$ cat config.mk
export PLATFORM = ihp-sg13g2
export DESIGN_NAME = stack_seq_ctrl
export DESIGN_NICKNAME = d
export VERILOG_FILES = /design/src/rtl/stack_seq_ctrl.sv
export SDC_FILE = /design/constraint.sdc
export NUM_CORES = 1
export LEC_CHECK = 0
export ABC_CLOCK_PERIOD_IN_PS = 2400
export BUFFER_PORTS_ARGS = -buffer_cell sg13g2_buf_2
export CAP_MARGIN = 25
export CORE_MARGIN = 22
export CORE_UTILIZATION = 50
export CTS_CLUSTER_SIZE = 5
export DETAILED_ROUTE_END_ITERATION = 10
export GPL_ROUTABILITY_DRIVEN = 1
export GPL_TIMING_DRIVEN = 0
export PLACE_DENSITY = 0.86
export SKIP_LAST_GASP = 1
export SYNTH_ARGS = -nofsm -noshare
export SYNTH_HDL_FRONTEND = slang
export SYNTH_SLANG_ARGS = --single-unit
$ cat constraint.sdc
create_clock -name clk -period 2.4 [get_ports clk]
set_clock_uncertainty 0.05 [all_clocks]
set_input_delay 0.12 -clock clk [delete_from_list [all_inputs] [get_ports clk]]
set_output_delay 0.12 -clock clk [all_outputs]
set_load 0.03 [all_outputs]
$ cat src/rtl/stack_seq_ctrl.sv
// stack_seq_ctrl: multi-cycle PUSH/POP/CALL/RET sequencer that owns SP and steers the shared ALU to SP+/-4.
// Define STACK_BOUNDS_CHECK_EN to reject overflowing pushes and underflowing pops at accept.
module stack_seq_ctrl #(
    parameter int XLEN = 32,
    parameter logic [XLEN-1:0] SP_RESET = 32'h0000_FFFC,
    parameter logic [XLEN-1:0] STACK_LIMIT = 32'h0000_F000
) (
    input  logic            clk,
    input  logic            rst_n,
    input  logic            start,
    input  logic [1:0]      op,
    input  logic [XLEN-1:0] push_data,
    input  logic [XLEN-1:0] exe_out,
    input  logic            mem_ack,
    input  logic [XLEN-1:0] mem_rdata,
    output logic [XLEN-1:0] sp_out,
    output logic            alu_a_sel,
    output logic [1:0]      alu_b_sel,
    output logic            alu_sub,
    output logic            mem_in_sel,
    output logic            mem_req,
    output logic            mem_we,
    output logic [XLEN-1:0] mem_addr,
    output logic [XLEN-1:0] mem_wdata,
    output logic [XLEN-1:0] pop_data,
    output logic            pc_load,
    output logic [XLEN-1:0] pc_target,
    output logic            busy,
    output logic            done,
    output logic            err
);
    typedef enum logic [2:0] {IDLE, DEC, WR, RD, INC, JMP, DONE, ERR} state_t;
    state_t state, state_nx;
    logic [1:0] op_q;
    logic [XLEN-1:0] data_q, tgt_q;
    logic viol;
    // op[0] marks the reading ops (POP/RET), op[1] the ones that jump (CALL/RET)
`ifdef STACK_BOUNDS_CHECK_EN
    assign viol = op[0] ? (sp_out >= SP_RESET) : (sp_out - XLEN'(4) < STACK_LIMIT);
`else
    logic unused_limit;
    assign unused_limit = ^STACK_LIMIT;
    assign viol = 1'b0;
`endif
    always_ff @(posedge clk or negedge rst_n)
        if (!rst_n) begin
            state <= IDLE;
            sp_out <= SP_RESET;
            pop_data <= '0;
            op_q <= '0;
            data_q <= '0;
            tgt_q <= '0;
        end else begin
            state <= state_nx;
            if (state == IDLE && start) begin
                op_q <= op;
                data_q <= push_data;
                tgt_q <= push_data;
            end
            if (state == DEC || state == INC) sp_out <= exe_out;
            if (state == RD && mem_ack) pop_data <= mem_rdata;
        end
    always_comb begin
        state_nx = state;
        alu_a_sel = 1'b0;
        alu_b_sel = 2'b00;
        alu_sub = 1'b0;
        mem_in_sel = 1'b0;
        mem_req = 1'b0;
        mem_we = 1'b0;
        mem_addr = '0;
        mem_wdata = '0;
        pc_load = 1'b0;
        pc_target = '0;
        busy = 1'b1;
        done = 1'b0;
        case (state)
            IDLE: begin
                busy = 1'b0;
                if (start) state_nx = viol ? ERR : op[0] ? RD : DEC;
            end
            DEC: begin
                alu_a_sel = 1'b1;
                alu_b_sel = 2'b10;
                alu_sub = 1'b1;
                state_nx = WR;
            end
            WR: begin
                mem_req = 1'b1;
                mem_we = 1'b1;
                mem_in_sel = 1'b1;
                mem_addr = sp_out;
                mem_wdata = data_q;
                if (mem_ack) state_nx = op_q[1] ? JMP : DONE;
            end
            RD: begin
                mem_req = 1'b1;
                mem_in_sel = 1'b1;
                mem_addr = sp_out;
                if (mem_ack) state_nx = INC;
            end
            INC: begin
                alu_a_sel = 1'b1;
                alu_b_sel = 2'b10;
                state_nx = op_q[1] ? JMP : DONE;
            end
            JMP: begin
                pc_load = 1'b1;
                pc_target = op_q[0] ? pop_data : tgt_q;
                state_nx = DONE;
            end
            DONE: begin
                busy = 1'b0;
                done = 1'b1;
                state_nx = IDLE;
            end
            default: begin
                busy = 1'b0;
                done = 1'b1;
                state_nx = IDLE;
            end
        endcase
    end
`ifdef STACK_BOUNDS_CHECK_EN
    assign err = (state == ERR);
`else
    assign err = 1'b0;
`endif
endmodule
# Yosys cells after proc, flatten, opt, wreduce, memory -nomap -nowiden
# Cells that the tools add are included.
# word_totals
ff_bits	101
latch_bits	0
ramBits	0
rom_bits	0
in_bits	102
out_inout_bits	171
wordCells	40
memories	0
# op_classes
n_addsub	0
n_mul	0
div_mod_pow	0
magnitude_cmp	0
eq_ne	8
shifts	0
muxes	18
bitwise_logic	0
n_reduce_logical	9
# op_table
cell	count
$mux W32	4
$pmux W3 S6	1
$mux W3	3
$mux W1	7
$eq A3 B2 Y1 const B	2
$eq A3 B3 Y1 const B	2
$mux W2	3
$ne A2 B2 Y1 const B	3
$reduce_or A6 Y1	1
$reduce_or A5 Y1	1
$reduce_or A2 Y1	2
$eq A3 B1 Y1 const B	1
$logic_not A3 Y1	1
$reduce_and A3 Y1	1
$logic_and A1 B1 Y1	2
$logic_or A1 B1 Y1	1

# Depth between registers and ports, before layout
# Gate-level depths: netlist of run 1.
# depth
depth_word	3
mapped_depth	8
ltp_nobuf	4

# Worst setup path before layout of run 1
# Ideal clock, no wire load.
# synth_timing
path_kind	reg-to-reg
start	reg state[2]
end	reg pop_data[0]
setup_ns	0.123
arrival_ns	0.910
setup_slack_ns	1.317
stages_incl_launch_ff	9
path_buffers	4
path_cell_list	dfrbpq_1 buf_8 nand2b_2 buf_8 inv_4 and3_2 buf_8 buf_16 mux2_1
# synth_via
elab_chain_len	2
# synth_lines
item	line	rtl
from (decl)	33	state_t state, state_nx;
from (signal assigned)	54	state <= state_nx;
$eq A3 B2 Y1	61	if (state == RD && mem_ack) pop_data <= mem_rdata;
$logic_and A1 B1 Y1	61	
to (signal assigned)	61	
to (decl)	25	output logic [XLEN-1:0] pop_data,
# No other way between the ends.
# A chain may end at the register's enable or synchronous reset.

# Worst setup path after layout of run 1
# layout_timing
start	reg state[0]
end	out alu_a_sel
# layout_via
elab_chain_len	3
elab_cells_between_ends	4
cone_classes	2 x eq/ne; 1 x mux; 1 x reduce/logical
# layout_lines
item	line	rtl
$eq A3 B1 Y1 or $eq A3 B3 Y1 (tied branches)	77	case (state)
$reduce_or A2 Y1 (no source line) (*)	n/a	
$mux W1 (*)	77	
to (decl)	17	output logic alu_a_sel,
# Mark *: on every way between the ends. The rest lies on a longest branch, timed or not.

==> results of run 1 <==
logic make-up (layout without fill, tap and decap cells):
family / count (synthesis) / in the layout / share of synthesized area
simple gates: 146 / 146 / 0.139
flops: 101 / 101 / 0.546
mux: 98 / 98 / 0.196
buf+inv: 67 / 508 / 0.0787
compound gates: 37 / 37 / 0.0376
other cells: 1 / 2 / 0.000801
xor+xnor: 1 / 1 / 0.00160
worst min-delay path: stages:
cell and delay (ns):
buf_2 0.06, buf_1 0.16, buf_1 0.16
metal layers:
layer / GRT usage / vias up / wire length, um
Metal1: - / 2423 / -
Metal2: 0.318 / 2380 / 15800
Metal3: 0.183 / 149 / 12500
Metal4: 0.00682 / 0 / 1030
Metal5: 0 / - / 0
stage by stage:
| stage | hold slack [ns] | cells | area (sq um) | worst slack, ns |
|---|---|---|---|---|
| floorplan | 0.167 | 452 | 9070 | 1.32 |
| global placement | 0.259 | 722 | 11500 | 0.762 |
| detailed placement | 0.261 | 764 | 11800 | 0.955 |
| CTS | 0.236 | 892 | 13900 | 0.653 |
| global route | 0.234 | 893 | 13900 | 0.494 |
| finish | 0.238 | 893 | 13900 | 0.654 |
placed cells by master (no fill, tap or decap), drive strengths merged:
cell         count
buf            366
dfrbpq         101
dlygate4sd3    100
mux2            98
and2            51
nor2            49
inv             42
nor2b           35
a21oi           33
nand2b           3
o21ai            2
tielo            2
nand2            2
nor3             2
xnor2            1
and3             1
or2              1
nand3            1
and4             1
a22oi            1
a21o             1
final timing paths:
kind	startpoint	to	cells after the start
worst min-delay path	rst_n	tgt_q[3]$_DFFE_PN0P_	3
min in group clk	tgt_q[7]$_DFFE_PN0P_	tgt_q[7]$_DFFE_PN0P_	1
worst max register to register	state[0]$_DFFE_PN0P_	sp_out[7]$_DFFE_PN1P_	8
worst max-delay path	state[0]$_DFFE_PN0P_	alu_a_sel	8
max in group asynchronous	rst_n	sp_out[23]$_DFFE_PN0P_	5
worst min register to register	tgt_q[7]$_DFFE_PN0P_	tgt_q[7]$_DFFE_PN0P_	1
registers in the layout, indices dropped and copies added, names as in the netlist:
signal,count
sp_out,32
op_q,2
pop_data,32
state,3
tgt_q,32
cell type report:
type	instances	area [sq um]	share of cell area
buffer	36	539	0.0387
clock buffer	17	392	0.0282
clock inverter	11	59.9	0.00430
inverter	31	174	0.0125
multi-input combinational	282	3390	0.244
sequential	101	4950	0.356
tie	2	14.5	0.00104
timing repair buffer	413	4390	0.316
power breakdown:
group / switching [mW] / internal (mW) / total, mW
logic: 2.37 / 1.89 / 4.26
clock network: 0.426 / 0.517 / 0.943
registers: 0.424 / 3.45 / 3.87
total: 3.22 / 5.85 / 9.07
==> results by group, run 1 <==
Clock tree
  – # hold bufs at CTS: 100
  – CTS root buf: buf_4
  – H-tree depth: 4
  – Clock transition at path regs: 0.04 ns
  – Setup bufs post-CTS: 0
  – Resize count post-CTS: 0
  – Worst-Skew Late Latency: 0.33 ns
  – Total CTS buffers: 17
  – CTS Buffer Depth: 2
  – Sink Count: 101
  – CTS tree: done

GRT
  – GR Util All Layers: 0.123
  – First-pass GRT wire length: 42,400 um
  – Congestion Overflow GR: 0
  – Vias in the first global route: 5,247
  – Initial antenna violation count: 0
  – Pin count of the biggest net entering global routing: 17

Floorplan
  – Die ar.: 31,900 sq um
  – Top Ports: 273
  – FP Rows: 35
  – Core Box Area: 17,800 sq um
  – Starting density of the core: 0.510
  – Die width: 179 um
  – DIE HEIGHT: 179 um
  – Tap cells: 0

Final layout
  – Core Util, Final: 0.783
  – # nets final: 986
  – Layout cell share with drive strength beyond 1: 0.353
  – Fill cells: 632
  – Area growth syn-to-layout: 53.6%
  – N_diodes: 0

Detailed routing
  – Antenna viol nets, final: 0
  – Routed wire length: 29,400 um
  – First-pass DRT Iterations: 4
  – Vias per cell: 5.55
  – WL/cell: 32.9 um
  – Initial DRC count: 284
  – Remaining DRCs: 0
  – Via count: 4,952

Timing
  – Max-slew headroom: 0.894
  – Setup tns final: 0 ns
  – Final Hold Viols: 0
  – Max-slew violations: 0
  – Worst-Margin Slew: 0.267 ns
  – Fmax achieved: 573 MHz
  – Pins over their fanout limit: 1
  – Final setup violating endpoints: 0
  – RSZ-0062 raised after global routing: false
  – Period utilisation layout: 0.728
  – Post-layout min period: 1.75 ns

Critical path
  – Worst Path Required: 2.23 ns
  – CP Class: reg2out
  – Worst path arrival time: 1.58 ns
  – Largest delay contributor family on the critical path: buffers and inverters
  – Worst reg-to-reg setup slack: 0.92 ns
  – CP startpoint kind: register
  – Slowest CP cell: buf_1
  – Critical path endpoint category: primary output
  – Buffers & Inverters on Critical Path: 6
  – Critical Path Fanout Max: 8
  – Critical Path, Cell by Cell: buf_4 -> buf_1 -> xnor2_1 -> nor2_1 -> buf_2 -> buf_4 -> buf_1 -> buf_2
  – CP peak stage delay: 0.21 ns

Outcome
  – Failing checks: max-fanout violations
  – Status: finished with violations

Power
  – Total power: 9.07 mW
  – Lkg Pwr: 394 nW
  – Power Dens Cells: 652 nW/um^2
  – Max VDD drop: 11.6 mV

Logic synthesis
  – Synth top area share: 0.546
  – Synth warn: 1
  – Main area contributors after synthesis: dfrbpq_1 55%, mux2_1 20%, and2_1 5.1%, nor2_1 3.8%, nor2b_1 3.5%
  – Post-Synthesis Cells: 451
  – Cell with the most instances after synthesis: dfrbpq_1
  – Synth Flop Type: dfrbpq_1
  – Mapped Area: 9060 sq um
  – Most instantiated cells after synthesis: 101 x dfrbpq_1, 98 x mux2_1, 51 x and2_1
  – Cell accounting for the most synthesized area: dfrbpq_1
  – FF+latch count, synth: 101
  – Distinct cells, synth: 29
  – Fraction of the yosys area taken by sequential cells: 0.546
  – Syn avg cell area: 20.1 sq um

Placed design
  – IO Port Bufs: 270
  – Placed wire-length estimate: 21,300 um
  – Final GP Congestion: 0.638

Worst hold path
  – Min-Delay Path Class: in2async

Job
  – Total of max-cap violations: 0
(Power assumes the default switching activity.)
==> run 2: changes to the inputs <==
--- a/config.mk
+++ b/config.mk
@@ -5,16 +5,16 @@
 export SDC_FILE = /design/constraint.sdc
 export NUM_CORES = 1
 export LEC_CHECK = 0
-export ABC_CLOCK_PERIOD_IN_PS = 2400
+export ABC_CLOCK_PERIOD_IN_PS = 1800
 export BUFFER_PORTS_ARGS = -buffer_cell sg13g2_buf_2
 export CAP_MARGIN = 25
 export CORE_MARGIN = 22
-export CORE_UTILIZATION = 50
+export CORE_UTILIZATION = 48
 export CTS_CLUSTER_SIZE = 5
 export DETAILED_ROUTE_END_ITERATION = 10
 export GPL_ROUTABILITY_DRIVEN = 1
 export GPL_TIMING_DRIVEN = 0
-export PLACE_DENSITY = 0.86
+export PLACE_DENSITY = 0.83
 export SKIP_LAST_GASP = 1
 export SYNTH_ARGS = -nofsm -noshare
 export SYNTH_HDL_FRONTEND = slang
==> constraint.sdc (replaced) <==
create_clock -name clk -period 1.8 [get_ports clk]
set_clock_uncertainty 0.05 [all_clocks]
set_input_delay 0.09 -clock clk [delete_from_list [all_inputs] [get_ports clk]]
set_output_delay 0.09 -clock clk [all_outputs]
set_load 0.03 [all_outputs]
==> run 2 against run 1 <==
  * The run still ends with max-fanout violations unresolved
  * Worst setup slack worse by 0.53 ns
  * Die area increased by 3.1%
  * Clock power is 33% higher
  * Hold slack got worse by 0.062 ns
  * Wire length down 1.1%
  * Non-clock buffer count grew 1
  * Register-to-register slack got worse by 0.58 ns
  * First-iteration DRC count down 13%
  * Critical path type unchanged
  * Critical endpoint is now mem_wdata[12]
==> results by group, run 2 (same netlist as run 1, synthesis figures left out) <==
Final layout
  – Layout cell share with drive strength beyond 1: 0.356 (+0.00296)
  – Area growth syn-to-layout: 53.7% (about the same)
  – Regs by FF count: pop_data (32), sp_out (32), tgt_q (32)
  – Footprint of the multi-input gates: 3390 sq um (unchanged)
  – # nets final: 987 (+0.10%)
  – N_diodes: 0 (unchanged)
  – Seq. cell area: 4950 sq um (unchanged)
  – Most frequent cells in the layout: 280 x buf_2, 101 x dfrbpq_1, 100 x dlygate4sd3_1
  – Most common cell after layout, fill and taps aside: buf_2
  – Fill cells: 715 (+13%)

GRT
  – Congestion Overflow GR: 0 (unchanged)
  – Vias in the first global route: 5,239 (-0.15%)
  – GR peak layer: Metal2
  – Metal4 GRT Util: 0.000410 (-0.00641)
  – Pin count of the biggest net entering global routing: 17 (unchanged)
  – Initial antenna violation count: 0 (unchanged)
  – First-pass GRT wire length: 42,700 um (+0.66%)
  – Global routing usage on Metal3: 0.173 (-0.0107)
  – GR Util All Layers: 0.118 (-0.00442)
  – Metal2 Use GR: 0.317 (-0.000456)

Critical path
  – Worst path arrival time: 1.53 ns (-0.05 ns)
  – Critical Path Fanout Max: 8 (unchanged)
  – CP peak stage delay: 0.19 ns (-0.02 ns)
  – CP Class: reg2out
  – Worst Path Required: 1.66 ns (-0.57 ns)
  – CP startpoint kind: register
  – Slowest CP cell: dfrbpq_1
  – Critical path endpoint category: primary output
  – Worst reg-to-reg setup slack: 0.34 ns (-0.58 ns)
  – Critical Path, Cell by Cell: buf_8 -> nand2b_2 -> buf_8 -> nor2_2 -> buf_2 -> buf_1 -> and2_1 -> buf_2

Timing
  – Pins over their fanout limit: 1 (unchanged)
  – Post-layout min period: 1.67 ns
  – RSZ-0062 raised after global routing: false
  – Final setup violating endpoints: 0 (unchanged)
  – WHS: 0.176 ns (-0.0620 ns)
  – Max-slew headroom: 0.896 (+0.00244)
  – Period utilisation layout: 0.930
  – Fmax achieved: 597 MHz
  – Max-slew violations: 0 (unchanged)
  – Final Hold Viols: 0 (unchanged)
  – Setup tns final: 0 ns (unchanged)
  – Worst-Margin Slew: 0.261 ns (-0.00611 ns)

Clock tree
  – Sink Count: 101 (unchanged)
  – CTS tree: done
  – Clock transition at path regs: 0.04 ns (about the same)
  – CTS Buffer Depth: 2 (unchanged)
  – H-tree depth: 4 (unchanged)
  – Worst-Skew Late Latency: 0.34 ns (about the same)
  – CTS root buf: buf_4
  – Total CTS buffers: 17 (unchanged)
  – Setup bufs post-CTS: 0 (unchanged)

Floorplan
  – DIE HEIGHT: 181 um (+1.6%)
  – Core Box Area: 18,700 sq um (+5.1%)
  – FP Rows: 36 (+2.9%)
  – Starting density of the core: 0.485 (-0.0246)
  – Top Ports: 273 (unchanged)
  – Tap cells: 0 (unchanged)
  – Die ar.: 32,900 sq um (+3.1%)
  – Die width: 181 um (+1.6%)

Worst hold path
  – Min-Delay Path Class: in2async

Outcome
  – Status: finished with violations
  – Failing checks: max-fanout violations

Placed design
  – Final GP Congestion: 0.636 (-0.39%)
  – IO Port Bufs: 270 (unchanged)
  – Placed wire-length estimate: 20,900 um (-2.0%)

Power
  – Max VDD drop: 7.24 mV (-37%)
  – Lkg Pwr: 446 nW (+13%)
  – Power Dens Cells: 868 nW/um^2 (+33%)

Detailed routing
  – Via count: 4,977 (+0.50%)
  – Routed wire length: 29,000 um (-1.1%)
  – WL/cell: 32.5 um (-1.2%)
  – Vias per cell: 5.57 (+0.39%)
  – Remaining DRCs: 0 (unchanged)
  – First-pass DRT Iterations: 5 (+1)
  – Initial DRC count: 246 (-13%)
  – Antenna viol nets, final: 0 (unchanged)

Job
  – Total of max-cap violations: 0 (unchanged)
-- run 2: changes by cell type in the layout (fill, tap and decap cells not counted), sizes merged --
cell  delta
buf      +1
-- run 2: timing repair --
action                     4_1_cts  5_1_grt
setup endpoints to repair        0        3
hold endpoints to repair       101        0
hold buffers                   100        0
resized for setup                0        3
-- run 2: routing by layer --
metal	vias up	share of wire	wire (um)
Metal1	2420	-	-
Metal2	2409	0.55	16000
Metal3	148	0.42	12200
Metal4	0	0.029	845
Metal5	-	0	0
-- run 2: worst paths after layout --
check	from	end	depth (start not counted)
hold reg to reg	op_q[1]$_DFFE_PN0P_	op_q[1]$_DFFE_PN0P_	1
hold / removal	rst_n	op_q[0]$_DFFE_PN0P_	3
setup / recovery	state[2]$_DFFE_PN0P_	mem_wdata[12]	8
min in group clk	mem_rdata[18]	pop_data[18]$_DFFE_PN0P_	3
setup reg to reg	state[0]$_DFFE_PN0P_	sp_out[11]$_DFFE_PN1P_	8
max in group asynchronous	rst_n	sp_out[14]$_DFFE_PN1P_	5
-- run 2: report_power, final --
| group | switching, mW | total, mW | internal (mW) |
|---|---|---|---|
| sequential | 0.572 | 5.17 | 4.60 |
| clock | 0.562 | 1.25 | 0.689 |
| combinational | 3.15 | 5.67 | 2.52 |
| total | 4.28 | 12.1 | 7.81 |
-- run 2: final cells by class --
type,instances,share of cell area
tie,2,0.00104
buffer,36,0.0387
timing repair buffer,414,0.316
sequential,101,0.355
multi-input combinational,282,0.244
inverter,31,0.0125
clock inverter,11,0.00430
clock buffer,17,0.0281
-- run 2: stage by stage --
step | cell area [sq um] | total power [mW] | std cells | worst slack, ns | util
finish | 13900 | 12.1 | 894 | 0.126 | 0.746
global placement | 11500 | 10.3 | 722 | 0.187 | 0.617
global route | 13900 | 12.6 | 894 | 0.00387 | 0.746
CTS | 13900 | 12.0 | 893 | 0.0508 | 0.745
floorplan | 9070 | 8.60 | 452 | 0.717 | -
detailed placement | 11800 | 10.6 | 765 | 0.350 | 0.633
-- run 2: worst max-delay path, delay by kind of cell (launching register included) --
family,cells,cell delay [ns]
simple gates,3,0.39
buf+inv,5,0.61
flops,1,0.19
==> run 3: changes to the inputs <==
--- a/config.mk
+++ b/config.mk
@@ -5,7 +5,7 @@
 export SDC_FILE = /design/constraint.sdc
 export NUM_CORES = 1
 export LEC_CHECK = 0
-export ABC_CLOCK_PERIOD_IN_PS = 1800
+export ABC_CLOCK_PERIOD_IN_PS = 1700
 export BUFFER_PORTS_ARGS = -buffer_cell sg13g2_buf_2
 export CAP_MARGIN = 25
 export CORE_MARGIN = 22
@@ -15,6 +15,7 @@
 export GPL_ROUTABILITY_DRIVEN = 1
 export GPL_TIMING_DRIVEN = 0
 export PLACE_DENSITY = 0.83
+export RECOVER_POWER = 100
 export SKIP_LAST_GASP = 1
 export SYNTH_ARGS = -nofsm -noshare
 export SYNTH_HDL_FRONTEND = slang
==> constraint.sdc (replaced) <==
create_clock -name clk -period 1.7 [get_ports clk]
set_clock_uncertainty 0.05 [all_clocks]
set_input_delay 0.085 -clock clk [delete_from_list [all_inputs] [get_ports clk]]
set_output_delay 0.085 -clock clk [all_outputs]
set_load 0.03 [all_outputs]
==> run 3 against run 2 <==
  * The flow still finishes with violations (max-fanout violations)
  * Flip-flop and latch count stayed put
  * Combinational power hardly changed
  * Critical path depth is 1 higher
  * First-iteration DRC count is 8.5% higher
  * Core utilization is 1.9 points lower
  * Via count is 0.20% higher
  * Register-to-register slack worse by 0.18 ns
  * Clock power is 6% higher
  * Largest cell class unchanged
  * Highest routed layer is now Metal5
==> results by group, run 3 (same netlist as run 1, synthesis figures left out) <==
Outcome
  – Status: finished with violations
  – Failing checks: max-fanout violations

Final layout
  – Layout cell share with drive strength beyond 1: 0.216 (-0.140)
  – Regs by FF count: pop_data (32), sp_out (32), tgt_q (32)
  – Seq. cell area: 4950 sq um (unchanged)
  – N_diodes: 0 (unchanged)
  – Footprint of the multi-input gates: 3390 sq um (-0.11%)
  – Most common cell after layout, fill and taps aside: buf_1
  – Fill cells: 823 (+15%)
  – # nets final: 993 (+0.61%)
  – Core Util, Final: 0.726 (-0.0191)
  – Area growth syn-to-layout: 49.7%
  – Most frequent cells in the layout: 184 x buf_1, 166 x buf_2, 101 x dfrbpq_1

Detailed routing
  – Vias per cell: 5.54 (-0.47%)
  – WL Metal2: 15,800 um (-1.1%)
  – Via count: 4,987 (+0.20%)
  – First-pass DRT Iterations: 4 (-1)
  – Metal4 wire len: 950 um (+12%)
  – WL/cell: 32.2 um (-0.77%)
  – Remaining DRCs: 0 (unchanged)
  – Antenna viol nets, final: 0 (unchanged)
  – Routed wire length: 29,000 um (-0.11%)
  – Metal3 wire len: 12,300 um (+0.29%)
  – Initial DRC count: 267 (+8.5%)

Clock tree
  – Clock transition at path regs: 0.04 ns (about the same)
  – CTS tree: done
  – Total CTS buffers: 17 (unchanged)
  – Worst-Skew Late Latency: 0.34 ns (about the same)
  – CTS root buf: buf_4
  – CTS Buffer Depth: 2 (unchanged)
  – H-tree depth: 4 (unchanged)
  – Sink Count: 101 (unchanged)

Timing
  – Final setup violating endpoints: 0 (unchanged)
  – Final Hold Viols: 0 (unchanged)
  – Period utilisation layout: 0.937
  – Pins over their fanout limit: 1 (unchanged)
  – Worst-Margin Slew: 0.276 ns (+0.0153 ns)
  – Setup tns final: 0 ns (unchanged)
  – Fmax achieved: 628 MHz
  – Max-slew violations: 0 (unchanged)
  – Max-slew headroom: 0.890 (-0.00611)
  – Post-layout min period: 1.59 ns
  – RSZ-0062 raised after global routing: false

Worst hold path
  – Min-Delay Path Class: in2async

Floorplan
  – Die ar.: 32,900 sq um (unchanged)
  – Die width: 181 um (unchanged)
  – Core Box Area: 18,700 sq um (unchanged)
  – DIE HEIGHT: 181 um (unchanged)
  – Starting density of the core: 0.485 (unchanged)
  – Tap cells: 0 (unchanged)
  – FP Rows: 36 (unchanged)
  – Top Ports: 273 (unchanged)

Critical path
  – Critical path endpoint category: primary output
  – CP Class: reg2out
  – Worst path arrival time: 1.46 ns (-0.07 ns)
  – CP startpoint kind: register
  – Worst Path Required: 1.56 ns (-0.10 ns)
  – Critical Path Fanout Max: 8 (unchanged)

Placed design
  – Placed wire-length estimate: 20,900 um (unchanged)
  – Final GP Congestion: 0.636 (unchanged)
  – IO Port Bufs: 270 (unchanged)

GRT
  – Initial antenna violation count: 0 (unchanged)
  – GR Util All Layers: 0.118 (about the same)
  – Vias in the first global route: 5,235 (-0.076%)
  – Congestion Overflow GR: 0 (unchanged)
  – First-pass GRT wire length: 42,700 um (unchanged)
  – Pin count of the biggest net entering global routing: 17 (unchanged)

Job
  – Total of max-cap violations: 0 (unchanged)

Power
  – Lkg Pwr: 441 nW (-1.2%)
  – Power Dens Cells: 919 nW/um^2 (+5.9%)
  – Max VDD drop: 9.07 mV (+25%)
-- run 3: power breakdown --
part | internal (mW) | switching [mW]
clock network | 0.730 | 0.595
registers | 4.87 | 0.605
logic | 2.36 | 3.31
-- run 3: layout make-up --
cell class	instances	share of cell area
tie cells	2	0.00107
plain buffers	36	0.0259
repair buffers	420	0.313
clock buffers	17	0.0289
flip-flops and latches	101	0.365
inverters	31	0.0124
clock inverters	11	0.00441
multi-input cells	282	0.250
-- run 3: metal layers --
layer	part of all wire	global-route usage	vias to the layer above
Metal3	0.42	0.173	143
Metal1	-	-	2430
Metal4	0.033	0.000410	2
Metal2	0.54	0.317	2412
Metal5	0.000034	0	-
-- run 3: timing repair --
item,CTS,global route
hold buffers,100,0
setup buffers,0,6
gates resized for setup,1,10
hold endpoints to repair,101,0
endpoints found under the setup margin,1,52
pin swaps,0,2
-- run 3: stage by stage --
stage | power, mW | hold slack (ns) | area (sq um) | worst slack, ns | instances
2_1_floorplan | 9.11 | 0.132 | 9070 | 0.617 | 452
3_3_place_gp | 10.9 | 0.224 | 11500 | 0.0921 | 722
3_5_place_dp | 11.2 | 0.224 | 11800 | 0.250 | 765
4_1_cts | 12.7 | 0.178 | 13900 | 0.00949 | 893
5_1_grt | 13.0 | 0.187 | 13600 | 0.0108 | 900
6_report | 12.5 | 0.171 | 13600 | 0.107 | 900
-- run 3: final timing paths --
| check | from | end | slack (ns) | depth (start not counted) |
|---|---|---|---|---|
| worst max register to register | state[2]$_DFFE_PN0P_ | pop_data[27]$_DFFE_PN0P_ | 0.16 | 9 |
| max in group asynchronous | rst_n | sp_out[14]$_DFFE_PN1P_ | 0.93 | 5 |
| worst max-delay path | state[2]$_DFFE_PN0P_ | mem_wdata[12] | 0.11 | 9 |
| min in group clk | exe_out[28] | sp_out[28]$_DFFE_PN0P_ | 0.25 | 3 |
| worst min-delay path | rst_n | op_q[0]$_DFFE_PN0P_ | 0.17 | 3 |
| worst min register to register | tgt_q[31]$_DFFE_PN0P_ | tgt_q[31]$_DFFE_PN0P_ | 0.28 | 1 |
-- run 3: worst max-delay path, cell delays in order (launching register included) --
cell and delay, ns:
dfrbpq_1 0.19, buf_8 0.08, nand2b_2 0.11, buf_8 0.09, nor2_2 0.07, buf_2 0.12
buf_2 0.10, buf_2 0.13, and2_1 0.11, buf_2 0.13
